--- src/rtl/ucode_seq_if.sv ---
`default_nettype none
// ============================================================================
//  Module   : ucode_seq_if
//  Purpose  : Bundles the fetch handshakes, the datapath status inputs and
//             the control strobes of the microcode sequencer.
//  Modports : master - fetch/datapath side (drives opcode, operand, status)
//             slave  - sequencer side (drives ready flags and strobes)
//  Signals  : op_valid/op_ready/opcode, operand_valid/operand_ready/operand,
//             w/carry/zero, alu_*/jump_*/mov_*/destination_* strobes,
//             alu_sel, sel, imm_out, jump_target, done, illegal, trap
//  Revision : 1.0 - initial release
// ============================================================================
interface ucode_seq_if #(
    parameter int DATA_W = 8
);
    logic              op_valid;
    logic              op_ready;
    logic [7:0]        opcode;
    logic              operand_valid;
    logic              operand_ready;
    logic [DATA_W-1:0] operand;
    logic [DATA_W-1:0] w;
    logic              carry;
    logic              zero;
    logic              alu_operation;
    logic              alu_multibyte_result;
    logic              jump_operation;
    logic              jump_condition;
    logic              mov_operation;
    logic              destination_w;
    logic              destination_flags;
    logic              destination_memory;
    logic              destination_registers;
    logic              destination_ports;
    logic [3:0]        alu_sel;
    logic [2:0]        sel;
    logic [DATA_W-1:0] imm_out;
    logic [DATA_W-1:0] jump_target;
    logic              done;
    logic              illegal;
    logic              trap;

    modport master (
        output op_valid, opcode, operand_valid, operand, w, carry, zero,
        input  op_ready, operand_ready, alu_operation, alu_multibyte_result,
               jump_operation, jump_condition, mov_operation, destination_w,
               destination_flags, destination_memory, destination_registers,
               destination_ports, alu_sel, sel, imm_out, jump_target, done,
               illegal, trap
    );

    modport slave (
        input  op_valid, opcode, operand_valid, operand, w, carry, zero,
        output op_ready, operand_ready, alu_operation, alu_multibyte_result,
               jump_operation, jump_condition, mov_operation, destination_w,
               destination_flags, destination_memory, destination_registers,
               destination_ports, alu_sel, sel, imm_out, jump_target, done,
               illegal, trap
    );
endinterface
`default_nettype wire

--- src/rtl/ucode_seq.sv ---
`default_nettype none
// ============================================================================
//  Module   : ucode_seq
//  Purpose  : Multi-cycle microcode sequencer between fetch and datapath.
//             Accepts an opcode, fetches an immediate for bit7=1 opcodes,
//             evaluates jump conditions and issues registered one-cycle
//             control strobes. MUL (0x8F) takes a second execute cycle.
//  Ports    : clk  - clock, rising edge
//             rst  - synchronous active-high reset
//             bus  - ucode_seq_if.slave (handshakes, status, strobes)
//  Options  : UCODE_ILLEGAL_TRAP_EN - illegal opcodes enter a sticky trap
//             state left only by rst; otherwise they behave as a NOP that
//             pulses illegal and done.
//  Revision : 1.0 - initial release
// ============================================================================
module ucode_seq #(
    parameter int DATA_W    = 8,
    parameter int NUM_REGS  = 8,
    parameter int NUM_PORTS = 2
) (
    input logic        clk,
    input logic        rst,
    ucode_seq_if.slave bus
);

    localparam logic [2:0] c_ST_IDLE    = 3'd0;
    localparam logic [2:0] c_ST_OPERAND = 3'd1;
    localparam logic [2:0] c_ST_EXEC    = 3'd2;
    localparam logic [2:0] c_ST_EXEC2   = 3'd3;
`ifdef UCODE_ILLEGAL_TRAP_EN
    localparam logic [2:0] c_ST_TRAP    = 3'd4;
`endif

    localparam logic [3:0] c_NUM_REGS  = 4'(NUM_REGS);
    localparam logic [3:0] c_NUM_PORTS = 4'(NUM_PORTS);

    logic [2:0]        r_state;
    logic [2:0]        w_state_nxt;
    logic [7:0]        r_opcode;
    logic [7:0]        w_opcode;

    // decoded opcode class
    logic w_legal, w_need_opnd, w_dec_alu, w_dec_mov, w_dec_jump, w_dec_mul;
    logic w_dec_dw, w_dec_df, w_dec_dm, w_dec_dr, w_dec_dp, w_dec_sel_en;
    logic w_reg_ok, w_port_ok, w_taken;

    // registered outputs and their next values
    logic r_alu, r_multi, r_jop, r_jcond, r_mov;
    logic r_dw, r_df, r_dm, r_dr, r_dp, r_done, r_illegal;
    logic [3:0]        r_alu_sel;
    logic [2:0]        r_sel;
    logic [DATA_W-1:0] r_imm;
    logic w_alu_nxt, w_multi_nxt, w_jop_nxt, w_jcond_nxt, w_mov_nxt;
    logic w_dw_nxt, w_df_nxt, w_dm_nxt, w_dr_nxt, w_dp_nxt, w_done_nxt;
    logic w_illegal_nxt, w_issue, w_imm_load;
    logic [3:0]        w_alu_sel_nxt;
    logic [2:0]        w_sel_nxt;
`ifdef UCODE_ILLEGAL_TRAP_EN
    logic r_trap, w_trap_nxt;
`endif

    // In IDLE the opcode is decoded straight off the bus so the strobes can
    // be registered on the accepting edge; afterwards the latched copy is used.
    assign w_opcode  = (r_state == c_ST_IDLE) ? bus.opcode : r_opcode;
    assign w_reg_ok  = ({1'b0, w_opcode[2:0]} < c_NUM_REGS);
    assign w_port_ok = ({1'b0, w_opcode[2:0]} < c_NUM_PORTS);

    always_comb begin
        w_legal      = 1'b0;
        w_need_opnd  = w_opcode[7];
        w_dec_alu    = 1'b0;
        w_dec_mov    = 1'b0;
        w_dec_jump   = 1'b0;
        w_dec_mul    = 1'b0;
        w_dec_dw     = 1'b0;
        w_dec_df     = 1'b0;
        w_dec_dm     = 1'b0;
        w_dec_dr     = 1'b0;
        w_dec_dp     = 1'b0;
        w_dec_sel_en = 1'b0;
        case (w_opcode) inside
            8'h00: w_legal = 1'b1;
            [8'h01:8'h03], [8'h06:8'h0A]: begin
                w_legal = 1'b1; w_dec_alu = 1'b1; w_dec_dw = 1'b1;
            end
            8'h04, 8'h05: begin
                w_legal = 1'b1; w_dec_alu = 1'b1; w_dec_df = 1'b1;
            end
            8'h40, 8'h41: begin
                w_legal = w_port_ok; w_dec_mov = 1'b1; w_dec_dp = 1'b1; w_dec_sel_en = 1'b1;
            end
            8'h48, 8'h49: begin
                w_legal = w_port_ok; w_dec_mov = 1'b1; w_dec_dw = 1'b1; w_dec_sel_en = 1'b1;
            end
            [8'h50:8'h57]: begin
                w_legal = w_reg_ok; w_dec_mov = 1'b1; w_dec_dr = 1'b1; w_dec_sel_en = 1'b1;
            end
            [8'h58:8'h5F]: begin
                w_legal = w_reg_ok; w_dec_mov = 1'b1; w_dec_dw = 1'b1; w_dec_sel_en = 1'b1;
            end
            [8'h60:8'h6F]: begin
                w_legal = 1'b1; w_dec_alu = 1'b1; w_dec_dw = 1'b1; w_dec_sel_en = 1'b1;
            end
            [8'h80:8'h8E]: begin
                w_legal = 1'b1; w_dec_alu = 1'b1; w_dec_dw = 1'b1;
            end
            8'h8F: begin
                w_legal = 1'b1; w_dec_alu = 1'b1; w_dec_dw = 1'b1; w_dec_mul = 1'b1;
            end
            [8'h90:8'h97]: begin
                w_legal = w_reg_ok; w_dec_mov = 1'b1; w_dec_dr = 1'b1; w_dec_sel_en = 1'b1;
            end
            8'hA0: begin
                w_legal = 1'b1; w_dec_mov = 1'b1; w_dec_dm = 1'b1;
            end
            8'hA8: begin
                w_legal = 1'b1; w_dec_mov = 1'b1; w_dec_dw = 1'b1;
            end
            [8'hC0:8'hC6]: begin
                w_legal = 1'b1; w_dec_jump = 1'b1;
            end
            default: w_legal = 1'b0;
        endcase
    end

    // Status inputs are consumed on the edge that enters EXEC.
    always_comb begin
        w_taken = 1'b0;
        case (w_opcode[2:0])
            3'd0:    w_taken = 1'b1;
            3'd1:    w_taken = bus.carry;
            3'd2:    w_taken = !bus.carry;
            3'd3:    w_taken = bus.zero;
            3'd4:    w_taken = !bus.zero;
            3'd5:    w_taken = (bus.w == '0);
            3'd6:    w_taken = bus.w[DATA_W-1];
            default: w_taken = 1'b0;
        endcase
    end

    always_comb begin
        w_state_nxt   = r_state;
        w_issue       = 1'b0;
        w_imm_load    = 1'b0;
        w_alu_nxt     = 1'b0;
        w_multi_nxt   = 1'b0;
        w_jop_nxt     = 1'b0;
        w_jcond_nxt   = 1'b0;
        w_mov_nxt     = 1'b0;
        w_dw_nxt      = 1'b0;
        w_df_nxt      = 1'b0;
        w_dm_nxt      = 1'b0;
        w_dr_nxt      = 1'b0;
        w_dp_nxt      = 1'b0;
        w_done_nxt    = 1'b0;
        w_illegal_nxt = 1'b0;
        w_alu_sel_nxt = 4'd0;
        w_sel_nxt     = 3'd0;
`ifdef UCODE_ILLEGAL_TRAP_EN
        w_trap_nxt    = 1'b0;
`endif
        case (r_state)
            c_ST_IDLE: begin
                if (bus.op_valid) begin
                    if (!w_legal) begin
                        w_illegal_nxt = 1'b1;
`ifdef UCODE_ILLEGAL_TRAP_EN
                        w_state_nxt   = c_ST_TRAP;
                        w_trap_nxt    = 1'b1;
`else
                        w_done_nxt    = 1'b1;
`endif
                    end else if (w_need_opnd) begin
                        w_state_nxt = c_ST_OPERAND;
                    end else begin
                        w_state_nxt = c_ST_EXEC;
                        w_issue     = 1'b1;
                    end
                end
            end
            c_ST_OPERAND: begin
                if (bus.operand_valid) begin
                    w_state_nxt = c_ST_EXEC;
                    w_issue     = 1'b1;
                    w_imm_load  = 1'b1;
                end
            end
            c_ST_EXEC: begin
                if (w_dec_mul) begin
                    // high half of the product goes out on the second cycle
                    w_state_nxt   = c_ST_EXEC2;
                    w_alu_nxt     = 1'b1;
                    w_multi_nxt   = 1'b1;
                    w_df_nxt      = 1'b1;
                    w_done_nxt    = 1'b1;
                    w_alu_sel_nxt = w_opcode[3:0];
                end else begin
                    w_state_nxt = c_ST_IDLE;
                end
            end
            c_ST_EXEC2: w_state_nxt = c_ST_IDLE;
`ifdef UCODE_ILLEGAL_TRAP_EN
            c_ST_TRAP:  w_trap_nxt  = 1'b1;
`endif
            default:    w_state_nxt = c_ST_IDLE;
        endcase

        if (w_issue) begin
            w_alu_nxt     = w_dec_alu;
            w_mov_nxt     = w_dec_mov;
            w_jop_nxt     = w_dec_jump;
            w_jcond_nxt   = w_dec_jump & w_taken;
            w_dw_nxt      = w_dec_dw;
            w_df_nxt      = w_dec_df;
            w_dm_nxt      = w_dec_dm;
            w_dr_nxt      = w_dec_dr;
            w_dp_nxt      = w_dec_dp;
            w_done_nxt    = !w_dec_mul;
            w_alu_sel_nxt = w_dec_alu ? w_opcode[3:0] : 4'd0;
            w_sel_nxt     = w_dec_sel_en ? w_opcode[2:0] : 3'd0;
        end
    end

    always_ff @(posedge clk) begin
        if (rst) begin
            r_state   <= c_ST_IDLE;
            r_opcode  <= 8'd0;
            r_imm     <= '0;
            r_alu     <= 1'b0;
            r_multi   <= 1'b0;
            r_jop     <= 1'b0;
            r_jcond   <= 1'b0;
            r_mov     <= 1'b0;
            r_dw      <= 1'b0;
            r_df      <= 1'b0;
            r_dm      <= 1'b0;
            r_dr      <= 1'b0;
            r_dp      <= 1'b0;
            r_done    <= 1'b0;
            r_illegal <= 1'b0;
            r_alu_sel <= 4'd0;
            r_sel     <= 3'd0;
`ifdef UCODE_ILLEGAL_TRAP_EN
            r_trap    <= 1'b0;
`endif
        end else begin
            r_state   <= w_state_nxt;
            r_alu     <= w_alu_nxt;
            r_multi   <= w_multi_nxt;
            r_jop     <= w_jop_nxt;
            r_jcond   <= w_jcond_nxt;
            r_mov     <= w_mov_nxt;
            r_dw      <= w_dw_nxt;
            r_df      <= w_df_nxt;
            r_dm      <= w_dm_nxt;
            r_dr      <= w_dr_nxt;
            r_dp      <= w_dp_nxt;
            r_done    <= w_done_nxt;
            r_illegal <= w_illegal_nxt;
            r_alu_sel <= w_alu_sel_nxt;
            r_sel     <= w_sel_nxt;
`ifdef UCODE_ILLEGAL_TRAP_EN
            r_trap    <= w_trap_nxt;
`endif
            if ((r_state == c_ST_IDLE) && bus.op_valid) begin
                r_opcode <= bus.opcode;
            end
            if (w_imm_load) begin
                r_imm <= bus.operand;
            end
        end
    end

    assign bus.op_ready             = (r_state == c_ST_IDLE);
    assign bus.operand_ready        = (r_state == c_ST_OPERAND);
    assign bus.alu_operation        = r_alu;
    assign bus.alu_multibyte_result = r_multi;
    assign bus.jump_operation       = r_jop;
    assign bus.jump_condition       = r_jcond;
    assign bus.mov_operation        = r_mov;
    assign bus.destination_w        = r_dw;
    assign bus.destination_flags    = r_df;
    assign bus.destination_memory   = r_dm;
    assign bus.destination_registers = r_dr;
    assign bus.destination_ports    = r_dp;
    assign bus.alu_sel              = r_alu_sel;
    assign bus.sel                  = r_sel;
    assign bus.imm_out              = r_imm;
    assign bus.jump_target          = r_imm;
    assign bus.done                 = r_done;
    assign bus.illegal              = r_illegal;
`ifdef UCODE_ILLEGAL_TRAP_EN
    assign bus.trap                 = r_trap;
`else
    assign bus.trap                 = 1'b0;
`endif

endmodule
`default_nettype wire

--- src/flat_wrapper.sv ---
// flat-port wrapper written by rule: the top's interface ports become plain ports
module ucode_seq_flat 
#(
    parameter int DATA_W    = 8,
    parameter int NUM_REGS  = 8,
    parameter int NUM_PORTS = 2
)
  (clk, rst, bus_op_valid, bus_opcode, bus_operand_valid, bus_operand, bus_w, bus_carry, bus_zero, bus_op_ready, bus_operand_ready, bus_alu_operation, bus_alu_multibyte_result, bus_jump_operation, bus_jump_condition, bus_mov_operation, bus_destination_w, bus_destination_flags, bus_destination_memory, bus_destination_registers, bus_destination_ports, bus_alu_sel, bus_sel, bus_imm_out, bus_jump_target, bus_done, bus_illegal, bus_trap);
  ucode_seq_if #(.DATA_W(DATA_W)) bus_i ();
  input logic clk;
  input logic rst;
  input wire logic [$bits(bus_i.op_valid)-1:0] bus_op_valid;
  input wire logic [$bits(bus_i.opcode)-1:0] bus_opcode;
  input wire logic [$bits(bus_i.operand_valid)-1:0] bus_operand_valid;
  input wire logic [$bits(bus_i.operand)-1:0] bus_operand;
  input wire logic [$bits(bus_i.w)-1:0] bus_w;
  input wire logic [$bits(bus_i.carry)-1:0] bus_carry;
  input wire logic [$bits(bus_i.zero)-1:0] bus_zero;
  output wire logic [$bits(bus_i.op_ready)-1:0] bus_op_ready;
  output wire logic [$bits(bus_i.operand_ready)-1:0] bus_operand_ready;
  output wire logic [$bits(bus_i.alu_operation)-1:0] bus_alu_operation;
  output wire logic [$bits(bus_i.alu_multibyte_result)-1:0] bus_alu_multibyte_result;
  output wire logic [$bits(bus_i.jump_operation)-1:0] bus_jump_operation;
  output wire logic [$bits(bus_i.jump_condition)-1:0] bus_jump_condition;
  output wire logic [$bits(bus_i.mov_operation)-1:0] bus_mov_operation;
  output wire logic [$bits(bus_i.destination_w)-1:0] bus_destination_w;
  output wire logic [$bits(bus_i.destination_flags)-1:0] bus_destination_flags;
  output wire logic [$bits(bus_i.destination_memory)-1:0] bus_destination_memory;
  output wire logic [$bits(bus_i.destination_registers)-1:0] bus_destination_registers;
  output wire logic [$bits(bus_i.destination_ports)-1:0] bus_destination_ports;
  output wire logic [$bits(bus_i.alu_sel)-1:0] bus_alu_sel;
  output wire logic [$bits(bus_i.sel)-1:0] bus_sel;
  output wire logic [$bits(bus_i.imm_out)-1:0] bus_imm_out;
  output wire logic [$bits(bus_i.jump_target)-1:0] bus_jump_target;
  output wire logic [$bits(bus_i.done)-1:0] bus_done;
  output wire logic [$bits(bus_i.illegal)-1:0] bus_illegal;
  output wire logic [$bits(bus_i.trap)-1:0] bus_trap;
  assign bus_i.op_valid = bus_op_valid;
  assign bus_i.opcode = bus_opcode;
  assign bus_i.operand_valid = bus_operand_valid;
  assign bus_i.operand = bus_operand;
  assign bus_i.w = bus_w;
  assign bus_i.carry = bus_carry;
  assign bus_i.zero = bus_zero;
  assign bus_op_ready = bus_i.op_ready;
  assign bus_operand_ready = bus_i.operand_ready;
  assign bus_alu_operation = bus_i.alu_operation;
  assign bus_alu_multibyte_result = bus_i.alu_multibyte_result;
  assign bus_jump_operation = bus_i.jump_operation;
  assign bus_jump_condition = bus_i.jump_condition;
  assign bus_mov_operation = bus_i.mov_operation;
  assign bus_destination_w = bus_i.destination_w;
  assign bus_destination_flags = bus_i.destination_flags;
  assign bus_destination_memory = bus_i.destination_memory;
  assign bus_destination_registers = bus_i.destination_registers;
  assign bus_destination_ports = bus_i.destination_ports;
  assign bus_alu_sel = bus_i.alu_sel;
  assign bus_sel = bus_i.sel;
  assign bus_imm_out = bus_i.imm_out;
  assign bus_jump_target = bus_i.jump_target;
  assign bus_done = bus_i.done;
  assign bus_illegal = bus_i.illegal;
  assign bus_trap = bus_i.trap;
  ucode_seq #(.DATA_W(DATA_W), .NUM_REGS(NUM_REGS), .NUM_PORTS(NUM_PORTS)) u_core (.clk(clk), .rst(rst), .bus(bus_i));
endmodule
--- config.mk ---
export PLATFORM = ihp-sg13g2
export DESIGN_NAME = ucode_seq_flat
export DESIGN_NICKNAME = d
export VERILOG_FILES = /design/src/rtl/ucode_seq_if.sv /design/src/rtl/ucode_seq.sv /design/src/flat_wrapper.sv
export SDC_FILE = /design/constraint.sdc
export NUM_CORES = 1
export LEC_CHECK = 0
export ABC_AREA = 1
export ABC_CLOCK_PERIOD_IN_PS = 4000
export BUFFER_PORTS_ARGS = -buffer_cell sg13g2_buf_1
export CORE_ASPECT_RATIO = 0.5
export CORE_MARGIN = 20
export CORE_UTILIZATION = 42
export CTS_BUF_LIST = sg13g2_buf_16
export CTS_CLUSTER_DIAMETER = 60
export DETAILED_ROUTE_END_ITERATION = 8
export MAX_ROUTING_LAYER = Metal4
export PLACE_DENSITY = 0.66
export SLEW_MARGIN = 20
export SYNTH_ARGS = -nofsm -noshare
export SYNTH_HDL_FRONTEND = slang
export SYNTH_SLANG_ARGS = --single-unit
--- constraint.sdc ---
create_clock -name clk -period 4 [get_ports clk]
set_input_delay 0 -clock clk [delete_from_list [all_inputs] [get_ports clk]]
set_output_delay 0 -clock clk [all_outputs]
set_load 0.01 [all_outputs]
==> flow_summary_export.csv <==
group,metric,value,unit
power,leakage,218,nW
yosys,synth.most_common_cell,"dfrbpq_1",
power,power_density,324,mW/mm²
yosys,synth_seq_cells,37,
global_routing,grt_start_max_net_pins,9,
cts,insertion_delay,0.16,ns
detailed_routing,drt-metal2-wl,4070,µm
die,die_h,106,µm
timing,tns,0,ns
die,ioPinCount,68,
timing,drv_fanout,0,
final_layout,layout.cells.non_filler,362,
critical_path,crit_family,"simple AND/OR/NAND/NOR gates",
outcome,status,"completed",
critical_path,worst_setup_path_start_kind,"flip-flop",
yosys,ys.warnings.count,1,
critical_path,crit_chain,"nor2_2 > buf_1 > buf_1 > nor2_1 > nor2_2 > buf_1 > nand2_2 > nand2b_1 > nor2_1 > nor2_1 > nand2_1 > nor2_1 > nand2_2 > nand2_2 > nand2_2 > nand3_1 > nor3_1",
cts,path_clk_slew,0.02,ns
timing,finalWorstSetupSlack,1.87,ns
critical_path,endpoint_kind,"flip-flop",
timing,hold_ws,0.0462,ns
final_layout,final_nets,391,
timing,worst_pin_slew,0.214,ns
critical_path,crit_buf_inv,3,
detailed_routing,drt-initial-drc-count,81,
detailed_routing,wl_metal3,3360,µm
critical_path,cp.arrival,2.14,ns
die,start_util,45.7,%
detailed_routing,ant_nets,0,
detailed_routing,routed_via_density,5.00,
critical_path,critPathRequiredTime,4.02,ns
yosys,syn_area,0.00361,mm²
cts,cts_sinks,37,
power,p_switching,466,µW
yosys,synth-seq-area-share,50.3,%
critical_path,cpPeakStageDelay,0.21,ns
flow_run,max_cap_viol_count,0,
power,sequentialPowerShare,39.5,%
cts,post-cts-setup-buffers,0,
placement,hpwl,6350,µm
timing,fin_skew,0.00239,ns
min_path,hp-start,"bus_operand[1]",
placement,gp_congestion,0.604,
power,p_int,1.07,mW
die,coreArea,0.00790,mm²
die,tap_cells,0,
detailed_routing,metal4_wirelength,99,µm
die,die-area,0.0181,mm²
timing,min_period,2.13,ns
cts,cts_made_buffers,9,
cts,root_buffer,"buf_16",
detailed_routing,vias,1809,
global_routing,grt_pass1_vias,1933,
final_layout,drive_gt1_share,8.84,%
yosys,yosysTopAreaCellShare,50.3,%
timing,max_freq,470,MHz
timing,final.period_utilization,53.2,%
cts,cts_max_path_buffers,2,
power,power.total,1.53,mW
critical_path,reg2reg_from,"u_core.r_state[0]",
timing,slew_headroom,91.5,%
yosys,dominantRegCellSynth,"dfrbpq_1",
placement,io_buffers,66,
die,die-width,171,µm
yosys,synth_area_per_cell,14.3,µm²
power,combPwrFrac,31.0,%
cts,cts_tree,"built",
yosys,synth_cell_types,26,
final_layout,num_antenna_cells,0,
placement,dpl.cell_count,350,
min_path,hp-class,"in -> reg",
global_routing,antenna_found_initial,0,
placement,place_ws,1.93,ns
detailed_routing,routedWlPerCell,20.8,µm
detailed_routing,routed_wl,7530,µm
yosys,syn_inst,252,
yosys,synthTopCellsByArea,"dfrbpq_1 (50%), nand2_1 (6.4%), a21oi_1 (6.0%)",
cts,cts-resized-gates,0,
global_routing,grt.total_usage,8.05,%
timing,slew_viol_final,0,
timing,hold_viol,0,
yosys,synth_top_cell_by_area,"dfrbpq_1",
timing,finalSetupViolCount,0,
detailed_routing,dr.pass1.iters,4,
critical_path,worstSetupPathType,"reg -> reg",
critical_path,critPathLaunch,"u_core.r_state[0]",
power,pwr-share-clk,29.6,%
critical_path,cp_slowest_cell,"dfrbpq_1",
critical_path,crit_fanout,8,
cts,htreeDepth,3,
global_routing,grt-ovfl-total,0,
power,swShare,30.4,%
detailed_routing,route.detailed.drc,0,
global_routing,grt_pass1_wl,11900,µm
die,core.rowCount,16,
timing,rsz0062_at_grt,"false",
cts,hold_buffers,0,
yosys,synthTopCellsByCount,"dfrbpq_1 (37), nand2_1 (32), inv_1 (30)",
power,vdd_drop_max,3.21,mV
final_layout,syn_to_final_growth,31.0,%
-- worst paths after layout --
| kind | cells past startpoint | slack (ns) | to |
|---|---|---|---|
| max reg2reg | 17 | 1.87 | u_core.bus.destination_ports |
| min | 3 | 0.05 | u_core.bus.imm_out[1] |
| max | 17 | 1.87 | u_core.bus.destination_ports |
| min reg2reg | 2 | 0.29 | u_core.r_opcode[1] |
-- registers in the layout, summed over array words and instances, names as in the netlist --
| signal | count |
|---|---|
| u_core.bus.alu_operation | 1 |
| u_core.bus.imm_out | 8 |
| u_core.r_state | 2 |
| u_core.bus.destination_registers | 1 |
| u_core.r_opcode | 8 |
| u_core.bus.done | 1 |
| u_core.bus.destination_memory | 1 |
| u_core.bus.destination_w | 1 |
| u_core.bus.sel | 3 |
| u_core.bus.destination_ports | 1 |
| u_core.bus.destination_flags | 1 |
| u_core.bus.jump_condition | 1 |
| u_core.bus.mov_operation | 1 |
| u_core.bus.alu_multibyte_result | 1 |
| u_core.bus.illegal | 1 |
| u_core.bus.jump_operation | 1 |
| u_core.bus.alu_sel | 4 |
-- routing by layer --
layer / track usage [%] / vias up / share of wire [%]
Metal5: - / - / 0
Metal4: 0 / 0 / 1.3
Metal3: 9.37 / 22 / 45
Metal2: 14.3 / 771 / 54
Metal1: - / 1016 / -
-- cells in the final DEF (no fill, tap or decap), types with 2 or more instances in the layout --
cell / netlist / final
buf_1: 12 / 75
dfrbpq_1: 37 / 37
tiehi: 1 / 37
inv_1: 30 / 33
nand2_1: 32 / 32
nor2_1: 28 / 28
o21ai_1: 24 / 24
a21oi_1: 24 / 24
nand3_1: 12 / 12
nand2_2: 10 / 10
nor3_1: 9 / 9
buf_16: 0 / 9
nor2_2: 7 / 7
nand2b_1: 7 / 7
nor2b_1: 4 / 4
nor2b_2: 2 / 2
a221oi_1: 2 / 2
nor4_1: 2 / 2
-- logic make-up after synthesis --
kind of cell,count (synthesis),synth area share (%)
compound gates,52,13.6
buf+inv,44,7.80
flops,37,50.3
other cells,2,0.402
simple gates,117,28.0
-- through the flow --
| stage | area, µm² | utilization, % |
|---|---|---|
| global placement | 4300 | 54.5 |
| CTS | 4730 | 59.9 |
| finish | 4730 | 59.9 |
| detailed placement | 4300 | 54.5 |
| floorplan | 3870 | - |
| global route | 4730 | 59.9 |
-- tightest hold or removal path, stage by stage --
cell and delay, ns:
buf_1 0.05, o21ai_1 0.08, a21oi_1 0.03
-- power by group through the flow --
stage | sequential, mW | combinational, mW | clock (mW)
global placement | 0.607 | 0.462 | 0
finish | 0.606 | 0.475 | 0.453
CTS | 0.606 | 0.475 | 0.460
floorplan | 0.613 | 0.353 | 0
detailed placement | 0.610 | 0.472 | 0
global route | 0.610 | 0.538 | 0.473
-- cell type report --
type	count	area, µm²
multi-input combinational	169	1500
clock inverter	3	16.3
clock buffer	9	408
inverter	31	171
sequential	37	1810
timing repair buffer	75	544
fill	455	3170
tie	38	276
(Power assumes the default switching activity.)
